Note: the PDK is modified. The flow below ran on ASAP7 with modified .lib files, in which the cells' delays, pin capacitances and power were randomly rescaled. The results are therefore not those of the original ASAP7. The other PDK files (.lef, .gds, wire RC) are unchanged.

[src/rtl/rtl_rr_arbiter_pkg.sv]
// Shared types and the xor/or-reduce/and-reduce datapath function for the round-robin arbiter.
package rtl_arb_pkg;

  localparam int unsigned NREQ_DEF = 3;
  localparam int unsigned W_DEF    = 5;

  typedef logic [W_DEF-1:0] operand_t;

  typedef struct packed {
    operand_t xr;
    logic     orr;
    logic     andr;
  } result_t;

  function automatic result_t compute(input operand_t in1, input operand_t in2);
    result_t r;
    r.xr   = in1 ^ in2;
    r.orr  = |r.xr;
    r.andr = &r.xr;
    return r;
  endfunction

endpackage

[src/rtl/rtl_rr_picker.sv]
// Combinational rotate-priority-rotate picker: first asserted req at or after ptr, modulo NREQ.
module rtl_rr_picker #(
  parameter int unsigned NREQ  = 3,
  parameter int unsigned IDX_W = $clog2(NREQ)
) (
  input  logic [NREQ-1:0]  req,
  input  logic [IDX_W-1:0] ptr,
  output logic [NREQ-1:0]  grant,
  output logic [IDX_W-1:0] grant_idx
);

  logic             found;
  logic [IDX_W-1:0] k_idx;
  int unsigned      k;

  always_comb begin
    grant     = '0;
    grant_idx = '0;
    found     = 1'b0;
    k         = 0;
    k_idx     = '0;
    for (int unsigned j = 0; j < NREQ; j++) begin
      k = 32'(ptr) + j;
      if (k >= NREQ) k = k - NREQ;
      k_idx = IDX_W'(k);
      if (!found && req[k_idx]) begin
        found     = 1'b1;
        grant_idx = k_idx;
      end
    end
    if (found) grant = NREQ'(1) << grant_idx;
  end

endmodule

[src/rtl/rtl_rr_arbiter.sv]
// Round-robin arbiter sharing one registered xor/orr/andr datapath among NREQ ready/valid requesters.
// Define RTL_RR_ARBITER_CHECK_EN to compile in protocol/fairness assertions and an accept trace.
module rtl_rr_arbiter
  import rtl_arb_pkg::*;
#(
  parameter int unsigned NREQ  = NREQ_DEF,
  parameter int unsigned W     = W_DEF,
  parameter int unsigned CNT_W = 16
) (
  input  logic                     CLK,
  input  logic                     ASYNCRESET,
  input  logic [NREQ-1:0]          req_valid,
  output logic [NREQ-1:0]          req_ready,
  input  logic [NREQ*W-1:0]        req_in1,
  input  logic [NREQ*W-1:0]        req_in2,
  output logic                     out_valid,
  input  logic                     out_ready,
  output logic [W-1:0]             out_xor,
  output logic                     out_orr,
  output logic                     out_andr,
  output logic [$clog2(NREQ)-1:0]  out_id,
  output logic [CNT_W-1:0]         issue_cnt
);

  localparam int unsigned IDX_W = $clog2(NREQ);

  typedef enum logic {EMPTY, FULL} state_t;

  state_t           state_q, state_d;
  logic [IDX_W-1:0] ptr_q;
  logic [IDX_W-1:0] grant_idx;
  logic [NREQ-1:0]  grant;
  logic             can_load;
  logic             accept;
  logic [W-1:0]     sel_in1, sel_in2;
  logic [W-1:0]     xr_d;
  logic             orr_d, andr_d;

  assign out_valid = (state_q == FULL);
  assign can_load  = !out_valid || out_ready;

  rtl_rr_picker #(.NREQ(NREQ), .IDX_W(IDX_W)) u_picker (
    .req       (can_load ? req_valid : '0),
    .ptr       (ptr_q),
    .grant     (grant),
    .grant_idx (grant_idx)
  );

  assign req_ready = grant;
  assign accept    = |grant;
  assign sel_in1   = req_in1[grant_idx*W +: W];
  assign sel_in2   = req_in2[grant_idx*W +: W];

  // Default width goes through the shared package function; other widths use the same equations.
  if (W == W_DEF) begin : g_pkg_dp
    result_t res;
    assign res    = compute(operand_t'(sel_in1), operand_t'(sel_in2));
    assign xr_d   = res.xr;
    assign orr_d  = res.orr;
    assign andr_d = res.andr;
  end else begin : g_gen_dp
    assign xr_d   = sel_in1 ^ sel_in2;
    assign orr_d  = |xr_d;
    assign andr_d = &xr_d;
  end

  always_comb begin
    state_d = state_q;
    case (state_q)
      EMPTY:   if (accept) state_d = FULL;
      FULL:    if (out_ready && !accept) state_d = EMPTY;
      default: state_d = EMPTY;
    endcase
  end

  always_ff @(posedge CLK or posedge ASYNCRESET) begin
    if (ASYNCRESET) begin
      state_q   <= EMPTY;
      ptr_q     <= '0;
      issue_cnt <= '0;
      out_xor   <= '0;
      out_orr   <= 1'b0;
      out_andr  <= 1'b0;
      out_id    <= '0;
    end else begin
      state_q <= state_d;
      if (accept) begin
        ptr_q     <= (grant_idx == IDX_W'(NREQ - 1)) ? '0 : grant_idx + IDX_W'(1);
        issue_cnt <= issue_cnt + CNT_W'(1);
        out_xor   <= xr_d;
        out_orr   <= orr_d;
        out_andr  <= andr_d;
        out_id    <= grant_idx;
      end
    end
  end

`ifdef RTL_RR_ARBITER_CHECK_EN
  a_onehot_ready: assert property (@(posedge CLK) disable iff (ASYNCRESET) $onehot0(req_ready));

  a_stable_out: assert property (@(posedge CLK) disable iff (ASYNCRESET)
    out_valid && !out_ready |=> $stable({out_xor, out_orr, out_andr, out_id}));

  // Per requester: accepts that went to others while this one was continuously valid.
  for (genvar i = 0; i < NREQ; i++) begin : g_fair
    logic [IDX_W:0] wait_cnt;
    always_ff @(posedge CLK or posedge ASYNCRESET) begin
      if (ASYNCRESET)                      wait_cnt <= '0;
      else if (!req_valid[i] || grant[i])  wait_cnt <= '0;
      else if (accept)                     wait_cnt <= wait_cnt + (IDX_W+1)'(1);
    end
    a_fair: assert property (@(posedge CLK) disable iff (ASYNCRESET)
      32'(wait_cnt) < NREQ);
  end

  always @(posedge CLK) begin
    if (!ASYNCRESET && accept) $display("%x %x", grant_idx, xr_d);
  end
`endif

endmodule

[config.mk]
export PLATFORM = asap7
export DESIGN_NAME = rtl_rr_arbiter
export DESIGN_NICKNAME = d
export VERILOG_FILES = /design/src/rtl/rtl_rr_arbiter_pkg.sv /design/src/rtl/rtl_rr_picker.sv /design/src/rtl/rtl_rr_arbiter.sv
export SDC_FILE = /design/constraint.sdc
export NUM_CORES = 1
export LEC_CHECK = 0
export ABC_CLOCK_PERIOD_IN_PS = 280
export BUFFER_PORTS_ARGS = -buffer_cell BUFx2_ASAP7_75t_R
export CORE_ASPECT_RATIO = 0.5
export CORE_MARGIN = 0.5
export CORE_UTILIZATION = 56
export CORNER = TC
export DETAILED_ROUTE_END_ITERATION = 16
export PLACE_DENSITY_LB_ADDON = 0.08
export SYNTH_ARGS = -nofsm -noshare
export SYNTH_HDL_FRONTEND = slang
export SYNTH_SLANG_ARGS = --single-unit
export TC_NLDM_LIB_FILES = /design/modified/asap7sc7p5t_AO_RVT_TT_nldm_211120.lib /design/modified/asap7sc7p5t_INVBUF_RVT_TT_nldm_220122.lib /design/modified/asap7sc7p5t_OA_RVT_TT_nldm_211120.lib /design/modified/asap7sc7p5t_SIMPLE_RVT_TT_nldm_211120.lib /design/modified/asap7sc7p5t_SEQ_RVT_TT_nldm_220123.lib
[constraint.sdc]
# times in ps, capacitances in fF
create_clock -name CLK -period 280 [get_ports CLK]
set_clock_uncertainty 15 [all_clocks]
set_input_delay 14 -clock CLK [delete_from_list [all_inputs] [get_ports CLK]]
set_output_delay 14 -clock CLK [all_outputs]
set_load 1 [all_outputs]
[asap7_excerpts/config.mk]
# Some lines of asap7/config.mk
# The design's config.mk overrides what is set with ?=.
export DONT_USE_CELLS          = *x1p*_ASAP7* *xp*_ASAP7*
export DONT_USE_CELLS          += SDF* ICG*
export IO_PLACER_H             ?= M4
export IO_PLACER_V             ?= M5
export PLACE_DENSITY ?= 0.60
export MIN_ROUTING_LAYER       ?= M2
export MIN_CLK_ROUTING_LAYER   ?= M4
export MAX_ROUTING_LAYER       ?= M7
[asap7_excerpts/tech.lef]
# Some lines of asap7/lef/asap7_tech_1x_201209.lef
LAYER M1
  TYPE ROUTING ;
  DIRECTION VERTICAL ;
  PITCH 0.036 ;
  WIDTH 0.018 ;
END M1
LAYER M2
  TYPE ROUTING ;
  DIRECTION HORIZONTAL ;
  WIDTH 0.018 ;
  PITCH 0.045 0.036 ;
END M2
LAYER M3
  TYPE ROUTING ;
  DIRECTION VERTICAL ;
  PITCH 0.036 ;
  WIDTH 0.018 ;
END M3
LAYER M4
  TYPE ROUTING ;
  DIRECTION HORIZONTAL ;
  PITCH 0.048 ;
  WIDTH 0.024 ;
END M4
LAYER M5
  TYPE ROUTING ;
  DIRECTION VERTICAL ;
  PITCH 0.048 ;
  WIDTH 0.024 ;
END M5
LAYER M6
  TYPE ROUTING ;
  DIRECTION HORIZONTAL ;
  PITCH 0.064 ;
  WIDTH 0.032 ;
END M6
LAYER M7
  TYPE ROUTING ;
  DIRECTION VERTICAL ;
  PITCH 0.064 ;
  WIDTH 0.032 ;
  TYPE ROUTING ;
  DIRECTION VERTICAL ;
END M7
# Some lines of asap7/lef/asap7sc7p5t_28_R_1x_220121a.lef
SITE asap7sc7p5t
  CLASS CORE ;
  SIZE 0.054 BY 0.270 ;
END asap7sc7p5t
[asap7_excerpts/setRC.tcl]
# Some lines of asap7/setRC.tcl
# kohm/um and fF/um, for estimates until the routed wires are extracted.
set_layer_rc -layer M2 -resistance 4.62311E-02 -capacitance 1.84542E-01
set_layer_rc -layer M3 -resistance 3.63251E-02 -capacitance 1.53955E-01
set_layer_rc -layer M4 -resistance 2.03083E-02 -capacitance 1.89434E-01
set_layer_rc -layer M5 -resistance 1.93005E-02 -capacitance 1.71593E-01
set_layer_rc -layer M6 -resistance 1.18619E-02 -capacitance 1.76146E-01
set_layer_rc -layer M7 -resistance 1.25311E-02 -capacitance 1.47030E-01
set_wire_rc -signal -resistance 3.23151E-02 -capacitance 1.73323E-01
set_wire_rc -clock -resistance 5.13971E-02 -capacitance 1.44549E-01
[asap7_excerpts/modified/cells.lib]
/* Modified .lib (not the original ASAP7 values) */
/* An excerpt, not the whole library; the values are the modified ones that the flow read. Cells:
   for some kinds of gate, the type with the most total area after synthesis of run 1. It also
   covers part of the worst setup path after synthesis of run 1. Some of that path's arcs have their
   delay table, with only the index points near the path's slews and loads. Where several tables fit
   an arc's edges, the slowest sets its delay; tables that set no delay on this path are left out.
   The other tables are samples, cut to their first index points. Units and nominal conditions, the
   same in each file, are given once. Other cells, attributes and tables are omitted. */
/* /design/modified/asap7sc7p5t_AO_RVT_TT_nldm_211120.lib (modified) */
library (asap7sc7p5t_AO_RVT_TT_nldm_211120) {
  delay_model : table_lookup;
  capacitive_load_unit (1,ff);
  leakage_power_unit : "1pW";
  time_unit : "1ps";
  voltage_unit : "1V";
  input_threshold_pct_fall : 50;
  input_threshold_pct_rise : 50;
  nom_voltage : 0.7;
  output_threshold_pct_fall : 50;
  output_threshold_pct_rise : 50;
  slew_lower_threshold_pct_fall : 10;
  slew_lower_threshold_pct_rise : 10;
  slew_upper_threshold_pct_fall : 90;
  slew_upper_threshold_pct_rise : 90;
  lu_table_template (delay_template_7x7_x1) {
    variable_1 : input_net_transition;
    variable_2 : total_output_net_capacitance;
  }
  power_lut_template (power_template_7x7_x1) {
    variable_1 : input_transition_time;
    variable_2 : total_output_net_capacitance;
  }
  cell (AO21x1_ASAP7_75t_R) {
    area : 0.08748;
    leakage_power () {
      value : 345.799;
    }
    pin (Y) {
      direction : output;
      function : "(A1 * A2) + (B)";
      internal_power () {
        related_pin : "B";
        when : "(!A1 * !A2)";
        rise_power (power_template_7x7_x1) {
          index_1 ("5, 10");
          index_2 ("0.72, 1.44, 2.88");
          values ( \
            "0.147565, 0.153484, 0.15833", \
            "0.141492, 0.147076, 0.1521" \
          );
        }
      }
    }
    pin (A1) {
      direction : input;
      capacitance : 0.606067;
    }
    pin (A2) {
      direction : input;
      capacitance : 0.621322;
    }
    pin (B) {
      direction : input;
      capacitance : 0.622103;
    }
  }
  cell (AO32x1_ASAP7_75t_R) {
    area : 0.11664;
    pin (Y) {
      direction : output;
      function : "(A1 * A2 * A3) + (B1 * B2)";
      timing () {
        related_pin : "A3";
        timing_sense : positive_unate;
        timing_type : combinational;
        when : "(A1 * A2 * B1 * !B2)";
        cell_rise (delay_template_7x7_x1) {
          index_1 ("10, 20");
          index_2 ("0.72, 1.44, 2.88");
          values ( \
            "16.3441, 18.9028, 23.3171", \
            "17.5428, 20.0966, 24.5154" \
          );
        }
      }
    }
    pin (A1) {
      direction : input;
      capacitance : 0.547615;
    }
    pin (A2) {
      direction : input;
      capacitance : 0.45439;
    }
    pin (A3) {
      direction : input;
      capacitance : 0.507206;
    }
    pin (B1) {
      direction : input;
      capacitance : 0.482926;
    }
    pin (B2) {
      direction : input;
      capacitance : 0.437235;
    }
  }
}
/* /design/modified/asap7sc7p5t_INVBUF_RVT_TT_nldm_220122.lib (modified) */
library (asap7sc7p5t_INVBUF_RVT_TT_nldm_211120) {
  lu_table_template (delay_template_7x7_x1) {
    variable_1 : input_net_transition;
    variable_2 : total_output_net_capacitance;
  }
  cell (BUFx2_ASAP7_75t_R) {
    area : 0.0729;
    leakage_power () {
      value : 315.144;
    }
    pin (Y) {
      direction : output;
      function : "A";
      timing () {
        related_pin : "A";
        timing_sense : positive_unate;
        timing_type : combinational;
        cell_rise (delay_template_7x7_x1) {
          index_1 ("5, 10");
          index_2 ("1.44, 2.88");
          values ( \
            "10.2835, 12.2968", \
            "11.3629, 13.334" \
          );
        }
      }
    }
    pin (A) {
      direction : input;
      capacitance : 0.406052;
    }
  }
  cell (INVx1_ASAP7_75t_R) {
    area : 0.04374;
    leakage_power () {
      value : 87.9931;
    }
    pin (Y) {
      direction : output;
      function : "!A";
      timing () {
        related_pin : "A";
        timing_sense : negative_unate;
        timing_type : combinational;
        cell_rise (delay_template_7x7_x1) {
          index_1 ("20, 40");
          index_2 ("1.44, 2.88");
          values ( \
            "10.8407, 15.0269", \
            "14.696, 20.0476" \
          );
        }
      }
    }
    pin (A) {
      direction : input;
      capacitance : 0.681921;
    }
  }
}
/* /design/modified/asap7sc7p5t_OA_RVT_TT_nldm_211120.lib (modified) */
library (asap7sc7p5t_OA_RVT_TT_nldm_211120) {
  lu_table_template (delay_template_7x7_x1) {
    variable_1 : input_net_transition;
    variable_2 : total_output_net_capacitance;
  }
  cell (OA211x2_ASAP7_75t_R) {
    area : 0.11664;
    leakage_power () {
      value : 277.281;
    }
    pin (Y) {
      direction : output;
      function : "(A1 * B * C) + (A2 * B * C)";
      timing () {
        related_pin : "A1";
        timing_sense : positive_unate;
        timing_type : combinational;
        cell_rise (delay_template_7x7_x1) {
          index_1 ("10, 20, 40");
          index_2 ("1.44, 2.88");
          values ( \
            "22.23, 25.5921", \
            "24.7124, 28.0624", \
            "29.3594, 32.723" \
          );
        }
      }
    }
    pin (A1) {
      direction : input;
      capacitance : 0.473449;
    }
    pin (A2) {
      direction : input;
      capacitance : 0.501401;
    }
    pin (B) {
      direction : input;
      capacitance : 0.381998;
    }
    pin (C) {
      direction : input;
      capacitance : 0.39232;
    }
  }
}
/* /design/modified/asap7sc7p5t_SIMPLE_RVT_TT_nldm_211120.lib (modified) */
library (asap7sc7p5t_SIMPLE_RVT_TT_nldm_211120) {
  lu_table_template (delay_template_7x7_x1) {
    variable_1 : input_net_transition;
    variable_2 : total_output_net_capacitance;
  }
  power_lut_template (power_template_7x7_x1) {
    variable_1 : input_transition_time;
    variable_2 : total_output_net_capacitance;
  }
  cell (AND2x2_ASAP7_75t_R) {
    area : 0.08748;
    leakage_power () {
      value : 245.649;
    }
    pin (Y) {
      direction : output;
      function : "(A * B)";
    }
    pin (A) {
      direction : input;
      capacitance : 0.536492;
    }
    pin (B) {
      direction : input;
      capacitance : 0.584217;
    }
  }
  cell (AND4x1_ASAP7_75t_R) {
    area : 0.10206;
    pin (Y) {
      direction : output;
      function : "(A * B * C * D)";
      timing () {
        related_pin : "D";
        timing_sense : positive_unate;
        timing_type : combinational;
        cell_rise (delay_template_7x7_x1) {
          index_1 ("5, 10");
          index_2 ("0.72, 1.44, 2.88");
          values ( \
            "26.6297, 30.3741, 36.6619", \
            "27.4472, 31.1912, 37.4741" \
          );
        }
      }
    }
    pin (A) {
      direction : input;
      capacitance : 0.660028;
    }
    pin (B) {
      direction : input;
      capacitance : 0.613298;
    }
    pin (C) {
      direction : input;
      capacitance : 0.609727;
    }
    pin (D) {
      direction : input;
      capacitance : 0.630235;
    }
  }
  cell (NAND2x1_ASAP7_75t_R) {
    area : 0.08748;
    leakage_power () {
      value : 166.049;
    }
    pin (Y) {
      direction : output;
      function : "(!A) + (!B)";
      timing () {
        related_pin : "A";
        timing_sense : negative_unate;
        timing_type : combinational;
        cell_rise (delay_template_7x7_x1) {
          index_1 ("5, 10, 20");
          index_2 ("0.72, 1.44");
          values ( \
            "9.44316, 12.1406", \
            "11.0042, 13.7901", \
            "14.3331, 17.0666" \
          );
        }
      }
    }
    pin (A) {
      direction : input;
      capacitance : 0.802048;
    }
    pin (B) {
      direction : input;
      capacitance : 0.802168;
    }
  }
  cell (NOR2x1_ASAP7_75t_R) {
    area : 0.08748;
    leakage_power () {
      value : 123.915;
    }
    pin (Y) {
      direction : output;
      function : "(!A * !B)";
      timing () {
        related_pin : "A";
        timing_sense : negative_unate;
        timing_type : combinational;
        cell_rise (delay_template_7x7_x1) {
          index_1 ("5, 10");
          index_2 ("0.72, 1.44");
          values ( \
            "8.83134, 11.501", \
            "10.2621, 12.9529" \
          );
        }
      }
    }
    pin (A) {
      direction : input;
      capacitance : 1.00136;
    }
    pin (B) {
      direction : input;
      capacitance : 1.01718;
    }
  }
  cell (OR3x1_ASAP7_75t_R) {
    area : 0.08748;
    leakage_power () {
      value : 162.998;
    }
    pin (Y) {
      direction : output;
      function : "(A) + (B) + (C)";
      timing () {
        related_pin : "A";
        timing_sense : positive_unate;
        timing_type : combinational;
        cell_rise (delay_template_7x7_x1) {
          index_1 ("5, 10");
          index_2 ("0.72, 1.44");
          values ( \
            "9.57938, 11.7828", \
            "10.7859, 12.9851" \
          );
        }
      }
    }
    pin (A) {
      direction : input;
      capacitance : 0.473207;
    }
    pin (B) {
      direction : input;
      capacitance : 0.44245;
    }
    pin (C) {
      direction : input;
      capacitance : 0.442678;
    }
  }
  cell (TIEHIx1_ASAP7_75t_R) {
    area : 0.04374;
    leakage_power () {
      value : 2.45513;
    }
    pin (H) {
      direction : output;
      function : "1";
    }
  }
  cell (XOR2x2_ASAP7_75t_R) {
    area : 0.16038;
    leakage_power () {
      value : 531.235;
    }
    pin (Y) {
      direction : output;
      function : "(A * !B) + (!A * B)";
      timing () {
        related_pin : "A";
        timing_sense : positive_unate;
        timing_type : combinational;
        when : "!B";
        cell_rise (delay_template_7x7_x1) {
          index_1 ("5, 10, 20");
          index_2 ("1.44, 2.88, 5.76");
          values ( \
            "21.0536, 24.6241, 30.7435", \
            "22.1561, 25.7242, 31.8435", \
            "24.2004, 27.7519, 33.8499" \
          );
        }
      }
      internal_power () {
        related_pin : "B";
        when : "!A";
        rise_power (power_template_7x7_x1) {
          index_1 ("5, 10, 20");
          index_2 ("1.44, 2.88, 5.76");
          values ( \
            "0.33472, 0.345188, 0.358569", \
            "0.329983, 0.341028, 0.354596", \
            "0.325271, 0.335107, 0.342985" \
          );
        }
      }
    }
    pin (A) {
      direction : input;
      capacitance : 0.755086;
    }
    pin (B) {
      direction : input;
      capacitance : 0.797065;
    }
  }
}
/* /design/modified/asap7sc7p5t_SEQ_RVT_TT_nldm_220123.lib (modified) */
library (asap7sc7p5t_SEQ_RVT_TT_nldm_220123) {
  lu_table_template (delay_template_7x7) {
    variable_1 : input_net_transition;
    variable_2 : total_output_net_capacitance;
  }
  power_lut_template (passive_power_template_7x1) {
    variable_1 : input_transition_time;
  }
  cell (DFFASRHQNx1_ASAP7_75t_R) {
    area : 0.37908;
    leakage_power () {
      value : 427.061;
    }
    pin (QN) {
      direction : output;
      function : "IQN";
      timing () {
        related_pin : "CLK";
        timing_sense : non_unate;
        timing_type : rising_edge;
        cell_fall (delay_template_7x7) {
          index_1 ("5, 10");
          index_2 ("1.44, 2.88");
          values ( \
            "35.4611, 41.0018", \
            "36.5133, 42.0567" \
          );
        }
      }
    }
    pin (CLK) {
      direction : input;
      capacitance : 0.402722;
      internal_power () {
        when : "(!D * !RESETN * !SETN * !QN)";
        rise_power (passive_power_template_7x1) {
          index_1 ("5, 10");
          values ( \
            "0.456594, 0.451625" \
          );
        }
      }
    }
    pin (D) {
      direction : input;
      capacitance : 0.488661;
    }
    pin (RESETN) {
      direction : input;
      capacitance : 0.643617;
    }
    pin (SETN) {
      direction : input;
      capacitance : 0.939122;
    }
    ff (IQN,IQNN) {
      clear : "!SETN";
      clocked_on : "CLK";
      next_state : "!D";
      preset : "!RESETN";
    }
  }
}
The following results are with the modified .lib, not the original.
The excerpt's cells in the synthesized netlist of run 1
- instances and area (cell type ; number ; area of all instances (um^2)):
    DFFASRHQNx1 ; 27 ; 10.235
    XOR2x2 ; 15 ; 2.406
    AO21x1 ; 15 ; 1.312
    INVx1 ; 30 ; 1.312
    OR3x1 ; 12 ; 1.050
    AND2x2 ; 10 ; 0.875
    OA211x2 ; 6 ; 0.700
    NOR2x1 ; 6 ; 0.525
    BUFx2 ; 5 ; 0.364
    NAND2x1 ; 2 ; 0.175
    AO32x1 ; 1 ; 0.117
    AND4x1 ; 1 ; 0.102
    TIEHIx1 ; 1 ; 0.044
    other types (16) ; 41 ; 5.890
    total ; 172 ; 25.107

Cell delays on the worst setup path before layout of run 1
Ideal clock, no wire load.
- kind: reg2reg
- launch clock arrival: 0.0 ps
- arc by arc (cell type ; timing arc ; transitions ; input slew (ps) ; fanout ; load (fF) ; arc delay (ps)):
    DFFASRHQNx1 ; CLK -> QN ; rise -> fall ; 0.0 ; 3 ; 2.67 ; 39.1
    INVx1 ; A -> Y ; fall -> rise ; 22.3 ; 3 ; 2.39 ; 14.1
    AND3x1 ; B -> Y ; rise -> rise ; 18.3 ; 6 ; 3.42 ; 34.5
    OA211x2 ; A1 -> Y ; rise -> rise ; 31.8 ; 1 ; 0.99 ; 26.4
    AO31x2 ; B -> Y ; rise -> rise ; 10.3 ; 3 ; 1.68 ; 17.3
    AND4x1 ; D -> Y ; rise -> rise ; 9.8 ; 1 ; 0.51 ; 26.3
    AO32x1 ; A3 -> Y ; rise -> rise ; 12.3 ; 1 ; 0.49 ; 15.8
- arrival: 173.7 ps
- data required time: 253.6 ps
- setup slack: 79.9 ps

The following results are with the modified .lib, not the original.
==> flow_summary.toml, run 1 <==
[drt]
drt_iter0_drc = 42
via_per_inst = 5.939
firstDrtPassIters = 3
postRouteAntennaNets = 0
route.vias.total = 1758
drc = 0
wl_microns = 414
wire_per_inst_microns = 1.399

[die]
initial_core_util_pct = 58.22
placementRows = 17
die_width_microns = 10.47
core_sq_um = 43.13
die-height_microns = 5.735
dieArea_sq_um = 60.04
io_pins = 65

[global_route]
busiest_layer = "M2"
m3_usage_pct = 18.35
grt_max_degree = 28
grt_pass1_vias = 1819
grt_util_all_layers_pct = 8.998
use_m2_pct = 20.36
overflow = 0
m4_usage_pct = 3.302
grt_pass1_wl_microns = 717

[placed_design]
hpwl_microns = 348.4
port_buffers = 64
gp_congestion = 0.5507
dp_slack_ps = 70.13

[clocking]
clkTransAtPathRegs_ps = 26
clock_latency_ps = 29
cts_max_level = 1
cts_tree = "done"
cts_buffer_depth = 2
cts_resized = 0
cts_inserted_buffers = 3
cts_num_sinks = 27
postCtsSetupRepairBufs = 0
cts-root-buf = "BUFx2"

[timing]
fin_hold_ws_ps = 5.037
fin_crit_sh_pct = 84.75
grt_setup_unrepaired = "no"
final-max-slew-violation-count = 0
tns_ps = 0
timing.fmax_mhz = 4214
fin_crit_ps = 237.3
hold_viol_final = 0
relSlewSlack_pct = 55.54
final-setup-viol-count = 0
final.setup.worst_slack_ps = 42.71
tightest_slew_ps = 142.3

[yosys]
synth_top_area_share_pct = 40.77
syn-cell-area_sq_um = 25.11
ys_seq_area_share_pct = 40.77
yosys-top-cells-count = "INVx1, DFFASRHQNx1, AO21x1, XOR2x2, OR3x1"
synth_cell_types = 29
yosys-top-cells-area = "DFFASRHQNx1, XOR2x2, XNOR2x2"
ys_warn_count = 1
synth_flop_cell = "DFFASRHQNx1"
ys_ff_latch = 27
ys_async_sr_fraction_pct = 100.0
yosysTopAreaCell = "DFFASRHQNx1"
syn_inst = 172
synth.most_common_cell = "INVx1"
avgSynthCellArea_sq_um = 0.1460

[worst_setup_path]
critPathCaptureType = "primary output"
slowest_delay_ps = 45
crit_type = "flop to primary output"
worst_setup_path_start_kind = "flop"
slowest_stage = "DFFASRHQNx1"
crit_arrival_ps = 208
path_max_fanout = 7
crit_chain = "INVx1 > AND3x1 > OAI21x1 > OA211x2 > BUFx2"
r2r_setup_slack_ps = 70
ff2ff_path_depth = 6
required_ps = 251

[layout]
num-fill-cells = 266
seqCellArea_sq_um = 10.24
diodes = 0
drive_gt1_share_pct = 48.47
multi_input_area_sq_um = 12.89
final_core_util_pct = 73.70
fin_nets = 299
area_growth_pct = 26.60

[min_path]
hold_depth = 4
hold_path.class = "input pin to flop"

[power_and_ir_drop]
pwr-share-comb_pct = 40.1
powerDensity_nw_per_um2 = 16430
static-leakage-power_nw = 41.94
irDropWorstVdd_v = 0.006170
netSwitchingFraction_pct = 24.14
p_sw_uw = 126.1
p_int_uw = 396.2
finalPower_uw = 522.3
clkPwrFrac_pct = 8.7
pwr-share-seq_pct = 51.1

[run_status]
status = "complete, no violations"

[job]
drv_cap = 0
metrics by stage:
step,cells,area (sq um)
2_1_floorplan,198,26.24
3_3_place_gp,289,31.27
3_5_place_dp,289,31.27
4_1_cts,296,31.78
5_1_grt,296,31.78
6_report,296,31.78
layout by cell type, fill, tap and decap left out, types with 2 or more instances in the layout:
master       netlist  routed
BUFx2              5      70
INVx1             30      30
DFFASRHQNx1       27      27
TIEHIx1            1      27
AO21x1            15      15
XOR2x2            15      15
OR3x1             12      12
AND2x2            10      10
XNOR2x2           10      10
OR2x2              7       7
NOR2x1             6       6
OA211x2            6       6
AO31x2             5       5
OR4x1              4       4
XNOR2x1            2       2
AND3x1             2       2
OAI21x1            2       2
NAND2x1            2       2
power by group through the flow:
stage	Clock [mW]	Sequential, mW	Combinational, mW
floorplan	0	0.268	0.163
finish	0.0457	0.267	0.210
detailed placement	0	0.272	0.210
global route	0.0494	0.269	0.218
global placement	0	0.272	0.208
CTS	0.0462	0.267	0.211
registers in the layout (all words and copies together) (netlist names):
register   cells
ptr_q          1
issue_cnt     16
out_id         2
out_xor        5
out_valid      1
out_orr        1
out_andr       1
kinds of logic after synthesis:
logic type / Yosys count / synth area share [%]
and+or+nand+nor: 47 / 17.89
buffers and inverters: 37 / 7.724
AOI/OAI and AO/OA: 33 / 16.09
xor gates and xnor gates: 27 / 17.36
DFF: 27 / 40.77
other: 1 / 0.1742
final timing paths:
check | from | to
max | ptr_q[0]$_DFFE_PP0P_ | req_ready[0]
min | req_valid[1] | out_valid$_DFF_PP0_
max reg2reg | ptr_q[0]$_DFFE_PP0P_ | out_andr$_DFFE_PP0P_
min reg2reg | issue_cnt[15]$_DFFE_PP0P_ | issue_cnt[15]$_DFFE_PP0P_
max in group asynchronous | ASYNCRESET | issue_cnt[0]$_DFFE_PP0P_
min in group asynchronous | ASYNCRESET | out_xor[0]$_DFFE_PP0P_
layout make-up:
class                           instances  area share [%]
Sequential cell                        27           32.20
Timing Repair Buffer                   67           15.37
Inverter                               30           4.128
Clock buffer                            3          0.6881
Multi-Input combinational cell        107           40.55
Tap cell                               34           3.119
Clock inverter                          1          0.2294
Tie cell                               27           3.716
layer usage:
| metal | vias to the layer above | wire length (microns) | part of all wire (%) |
|---|---|---|---|
| M1 | 705 | - | - |
| M2 | 913 | 157 | 38 |
| M3 | 110 | 205 | 50 |
| M4 | 30 | 35 | 8.5 |
| M5 | 0 | 16 | 3.9 |
| M6 | 0 | 0 | 0 |
| M7 | - | 0 | 0 |
timing repair:
action,in CTS,in global routing
hold buffers,3,0
endpoints found under the hold margin,1,0
setup endpoints to repair,0,0
critical path: cells and delay by family (launching register included):
kind                   cells  cell delay, ps
buffers and inverters      2              27
AO/OA/AOI/OAI              2              69
flip-flops                 1              45
AND/OR/NAND/NOR            1              37
(Power assumes the default switching activity.)
==> run 2, diff against run 1 <==
- ABC_CLOCK_PERIOD_IN_PS: 280 -> 230
- CORE_UTILIZATION: 56 -> 52
- clock period: 280 -> 230 ps (I/O delays scaled with it)
The following results are with the modified .lib, not the original.
==> flow_summary.toml, run 2 (synthesized netlist as in run 1, its figures left out) <==
[drt]
wl_microns = 418
wl_m4_microns = 42
m2Wirelength_microns = 168
drc = 0
via_per_inst = 5.907
route.vias.total = 1772
drt_iter0_drc = 41
firstDrtPassIters = 4
m3_length_microns = 189
postRouteAntennaNets = 0
wire_per_inst_microns = 1.393

[placed_design]
gp_congestion = 0.5201
hpwl_microns = 344.3
port_buffers = 64
placed_area_sq_um = 31.42

[worst_setup_path]
worst_setup_path_start_kind = "flop"
crit_arrival_ps = 214
critPathCaptureType = "flop"
path_max_fanout = 6
slowest_stage = "DFFASRHQNx1"
crit_chain = "INVx1 > AND3x1 > OA211x2 > AO31x2 > AND4x1 > AO32x1"
crit_type = "flop to flop"
slowest_delay_ps = 44
required_ps = 235

[die]
placementRows = 18
io_pins = 65
initial_core_util_pct = 52.85
die_width_microns = 10.83
die-height_microns = 5.913
dieArea_sq_um = 64.01
core_sq_um = 47.50

[layout]
num-fill-cells = 265
drive_gt1_share_pct = 48.86
final_cell_mix = "BUFx2, INVx1, DFFASRHQNx1, TIEHIx1"
final_common_cell = "BUFx2"
diodes = 0
fin_nets = 301
fin_area_sq_um = 32.02
top_regs = "issue_cnt: 16 flops, out_xor: 5 flops, out_id: 2 flops"
seqCellArea_sq_um = 10.24
largest_register_ffs = 16
multi_input_area_sq_um = 12.89
area_growth_pct = 27.52
top_register = "issue_cnt"

[timing]
hold_viol_final = 0
relSlewSlack_pct = 54.12
fin_crit_ps = 209.0
grt_setup_unrepaired = "no"
tightest_slew_ps = 146.8
final-setup-viol-count = 0
final-max-slew-violation-count = 0
timing.fmax_mhz = 4784
fin_crit_sh_pct = 90.89
fin_hold_ws_ps = 1.252
tns_ps = 0

[clocking]
cts_inserted_buffers = 3
cts_max_level = 1
cts_num_sinks = 27
clock_latency_ps = 28
cts_tree = "done"
cts_buffer_depth = 2
cts_resized = 0
cts-root-buf = "BUFx2"
clkTransAtPathRegs_ps = 25

[global_route]
grt_max_degree = 28
overflow = 0
grt_util_all_layers_pct = 8.715
grt_pass1_wl_microns = 720
grt_pass1_vias = 1792

[job]
drv_cap = 0

[power_and_ir_drop]
powerDensity_nw_per_um2 = 19900
static-leakage-power_nw = 42.56
irDropWorstVdd_v = 0.007900
finalPower_uw = 637.2

[run_status]
status = "complete, no violations"

[min_path]
hold_path.class = "input pin to flop"
[run 2: what timing repair did]
item / 4_1_cts / 5_1_grt
hold buffers: 3 / 0
setup buffers: 1 / 0
endpoints found under the setup margin: 1 / 0
endpoints found under the hold margin: 1 / 0
[run 2: cell type report]
cell class | count | area share (%)
multi-input combinational | 107 | 40.25
sequential | 27 | 31.97
timing repair buffer | 69 | 15.80
inverter | 30 | 4.098
tie | 27 | 3.689
tap | 36 | 3.279
clock buffer | 3 | 0.6831
clock inverter | 1 | 0.2277
[run 2: layer usage]
metal / part of all wire [%] / GRT usage (%)
M7: 0 / 0
M2: 40 / 19.61
M6: 0 / 0
M3: 45 / 17.00
M5: 4.3 / 2.495
M4: 10 / 3.911
[run 2: where the power goes]
| group | internal [mW] | switching [mW] |
|---|---|---|
| Combinational | 0.171 | 0.0857 |
| Clock | 0.0167 | 0.0383 |
| Sequential | 0.296 | 0.0297 |
[run 2: critical path: cells and delay by family (launching register included)]
family	cells	cell delay, ps
DFF	1	44
buffers and inverters	1	15
and+or+nand+nor	2	63
AOI/OAI and AO/OA	3	62
[run 2: stage by stage]
stage / instances / utilization (%) / worst slack, ps
CTS: 300 / 67.40 / 21.16
global placement: 292 / 66.14 / 25.50
finish: 300 / 67.40 / 20.95
floorplan: 198 / - / 29.93
global route: 300 / 67.40 / 14.79
detailed placement: 292 / 66.14 / 22.62
[run 2: path summary, 6_finish.rpt]
kind / start / to / slack, ps / cells past startpoint
min reg2reg: issue_cnt[15]$_DFFE_PP0P_ / issue_cnt[15]$_DFFE_PP0P_ / 25 / 2
max: ptr_q[0]$_DFFE_PP0P_ / out_andr$_DFFE_PP0P_ / 21 / 6
min in group asynchronous: ASYNCRESET / issue_cnt[14]$_DFFE_PP0P_ / 6 / 2
max in group asynchronous: ASYNCRESET / ptr_q[0]$_DFFE_PP0P_ / 171 / 2
min: req_valid[1] / out_valid$_DFF_PP0_ / 1 / 4
max reg2reg: ptr_q[0]$_DFFE_PP0P_ / out_andr$_DFFE_PP0P_ / 21 / 6
==> run 3, diff against run 2 <==
- SYNTH_HIERARCHICAL: default -> 1
- SYNTH_MINIMUM_KEEP_SIZE: default -> 0
The following results are with the modified .lib, not the original.
==> flow_summary.toml, run 3 <==
[run_status]
status = "finished, violations left"
violations = "setup timing"

[power_and_ir_drop]
irDropWorstVdd_v = 0.01282
static-leakage-power_nw = 59.82
powerDensity_nw_per_um2 = 30590

[yosys]
ys_seq_area_share_pct = 42.55
ys_warn_count = 33
syn-cell-area_sq_um = 24.95
synth_flop_cell = "DFFASRHQNx1"
syn_inst = 179
yosys-top-cells-area = "DFFASRHQNx1, XNOR2x2, AND2x2"
synth_top_area_share_pct = 42.55
ys_async_sr_fraction_pct = 100.0
yosysTopAreaCell = "DFFASRHQNx1"
synth.most_common_cell = "INVx1"
avgSynthCellArea_sq_um = 0.1394
yosys-top-cells-count = "INVx1, DFFASRHQNx1, AND2x2"
synth_cell_types = 25
ys_ff_latch = 28

[clocking]
clock_latency_ps = 30
cts_num_sinks = 28
cts_tree = "done"
cts_inserted_buffers = 3
clkTransAtPathRegs_ps = 28
cts_max_level = 1
cts-root-buf = "BUFx2"
cts_buffer_depth = 2

[layout]
top_register = "issue_cnt"
multi_input_area_sq_um = 13.18
seqCellArea_sq_um = 10.61
area_growth_pct = 47.40
diodes = 0
final_common_cell = "BUFx2"
fin_nets = 344
num-fill-cells = 221
drive_gt1_share_pct = 53.75
final_cell_mix = "BUFx2, INVx1, BUFx3, DFFASRHQNx1, TIEHIx1"
largest_register_ffs = 16
top_regs = "issue_cnt: 16 flops, out_xor: 5 flops"

[drt]
drt_iter0_drc = 28
route.vias.total = 2066
postRouteAntennaNets = 0
via_per_inst = 6.059
wl_microns = 515
firstDrtPassIters = 3
wire_per_inst_microns = 1.510
drc = 0

[worst_setup_path]
crit_arrival_ps = 301
slowest_stage = "DFFASRHQNx1"
worst_setup_path_start_kind = "flop"
crit_chain = "INVx1 > XNOR2x1 > NAND2x1 > AND3x4 > NOR3x2 > OR5x1 > OR5x1 > OR4x1 > NOR2x1 > XNOR2x2"
crit_type = "flop to flop"
required_ps = 242
slowest_delay_ps = 38
crit_top_cell = "OR5x1"
critPathCaptureType = "flop"
path_max_fanout = 2

[die]
core_sq_um = 44.61
initial_core_util_pct = 55.91
die_width_microns = 10.80
die-height_microns = 5.898
io_pins = 65
dieArea_sq_um = 63.67
placementRows = 17

[timing]
fin_crit_ps = 288.9
tns_ps = -627.9
relSlewSlack_pct = 51.84
final-setup-viol-count = 20
tightest_slew_ps = 154.1
fin_crit_sh_pct = 125.6
hold_viol_final = 0
fin_hold_ws_ps = 5.387
timing.fmax_mhz = 3461
final.setup.worst_slack_ps = -58.93
grt_setup_unrepaired = "yes"
final-max-slew-violation-count = 0

[job]
drv_cap = 0

[global_route]
overflow = 0
grt_pass1_wl_microns = 829
grt_util_all_layers_pct = 10.16
grt_pass1_vias = 1965
grt_max_degree = 29

[min_path]
hold_path.class = "input pin to asynchronous set/reset pin"

[placed_design]
gp_congestion = 0.5214
port_buffers = 64
hpwl_microns = 385.6
dp_slack_ps = -59.35
-- run 3: changes by cell type in the layout (fill, tap and decap cells not counted), sizes merged, moves of 6 or more --
cell / delta
AND2: +7
AO22: +6
BUF: +36
NAND2: +6
OA21: +8
XOR2: -10
-- run 3: what timing repair did --
| item | in CTS | in global routing |
|---|---|---|
| gates resized for setup | 20 | 13 |
| endpoints found under the setup margin | 20 | 22 |
| endpoints found under the hold margin | 1 | 0 |
| pin swaps | 18 | 23 |
| setup buffers | 6 | 8 |
| hold buffers | 3 | 0 |
-- run 3: stage by stage --
stage	instance area [sq um]	std cells	utilization (%)	total power, mW
global placement	33.91	325	76.01	0.9803
global route	36.77	341	82.42	1.154
CTS	36.06	337	80.82	1.103
detailed placement	33.91	325	76.01	0.9883
floorplan	26.33	206	-	0.8284
finish	36.77	341	82.42	1.125
-- run 3: logic make-up after synthesis --
logic type	Yosys count	synth area share, %
simple gates	47	17.77
buf+inv	41	8.007
other cells	1	0.1753
compound gates	41	17.94
xor+xnor	21	13.56
flops	28	42.55
-- run 3: area by class of cell --
class                           count  share of cell area, %
Tie cell                           28                  3.331
Inverter                           34                  4.441
Tap cell                           34                  2.696
Multi-Input combinational cell    109                  35.84
Timing Repair Buffer              104                  23.35
Sequential cell                    28                  28.87
Clock buffer                        4                  1.467
-- run 3: report_power, final --
group | switching (mW) | internal (mW) | total, mW | leakage (nW)
Combinational | 0.206 | 0.410 | 0.615 | 50.8
Sequential | 0.0438 | 0.379 | 0.423 | 7.39
Clock | 0.0411 | 0.0455 | 0.0866 | 1.65
-- run 3: path summary, 6_finish.rpt --
kind | start | to | slack (ps) | cells past startpoint
max in group asynchronous | ASYNCRESET | ptr_q[1]$_DFFE_PP0P_ | 168 | 2
max reg2reg | ptr_q[0]$_DFFE_PP0P_ | issue_cnt[15]$_DFFE_PP0P_ | -59 | 10
min reg2reg | ptr_q[0]$_DFFE_PP0P_ | ptr_q[0]$_DFFE_PP0P_ | 26 | 2
max | ptr_q[0]$_DFFE_PP0P_ | issue_cnt[15]$_DFFE_PP0P_ | -59 | 10
min in group CLK | out_ready | out_valid$_DFF_PP0_ | 7 | 6
min | ASYNCRESET | issue_cnt[8]$_DFFE_PP0P_ | 5 | 2
-- run 3: metal layers --
layer	vias up	routed length, microns	GRT usage [%]
M7	-	0	0
M6	0	0	0
M5	0	19	3.417
M4	28	55	3.127
M3	138	260	20.95
M2	1103	180	22.40
M1	797	-	-
-- run 3: worst max-delay path: cells and delay by family (launching register included) --
family | cells | cell delay, ps
flip-flops | 1 | 38
buffers and inverters | 1 | 10
XOR/XNOR | 2 | 54
AND/OR/NAND/NOR | 7 | 166
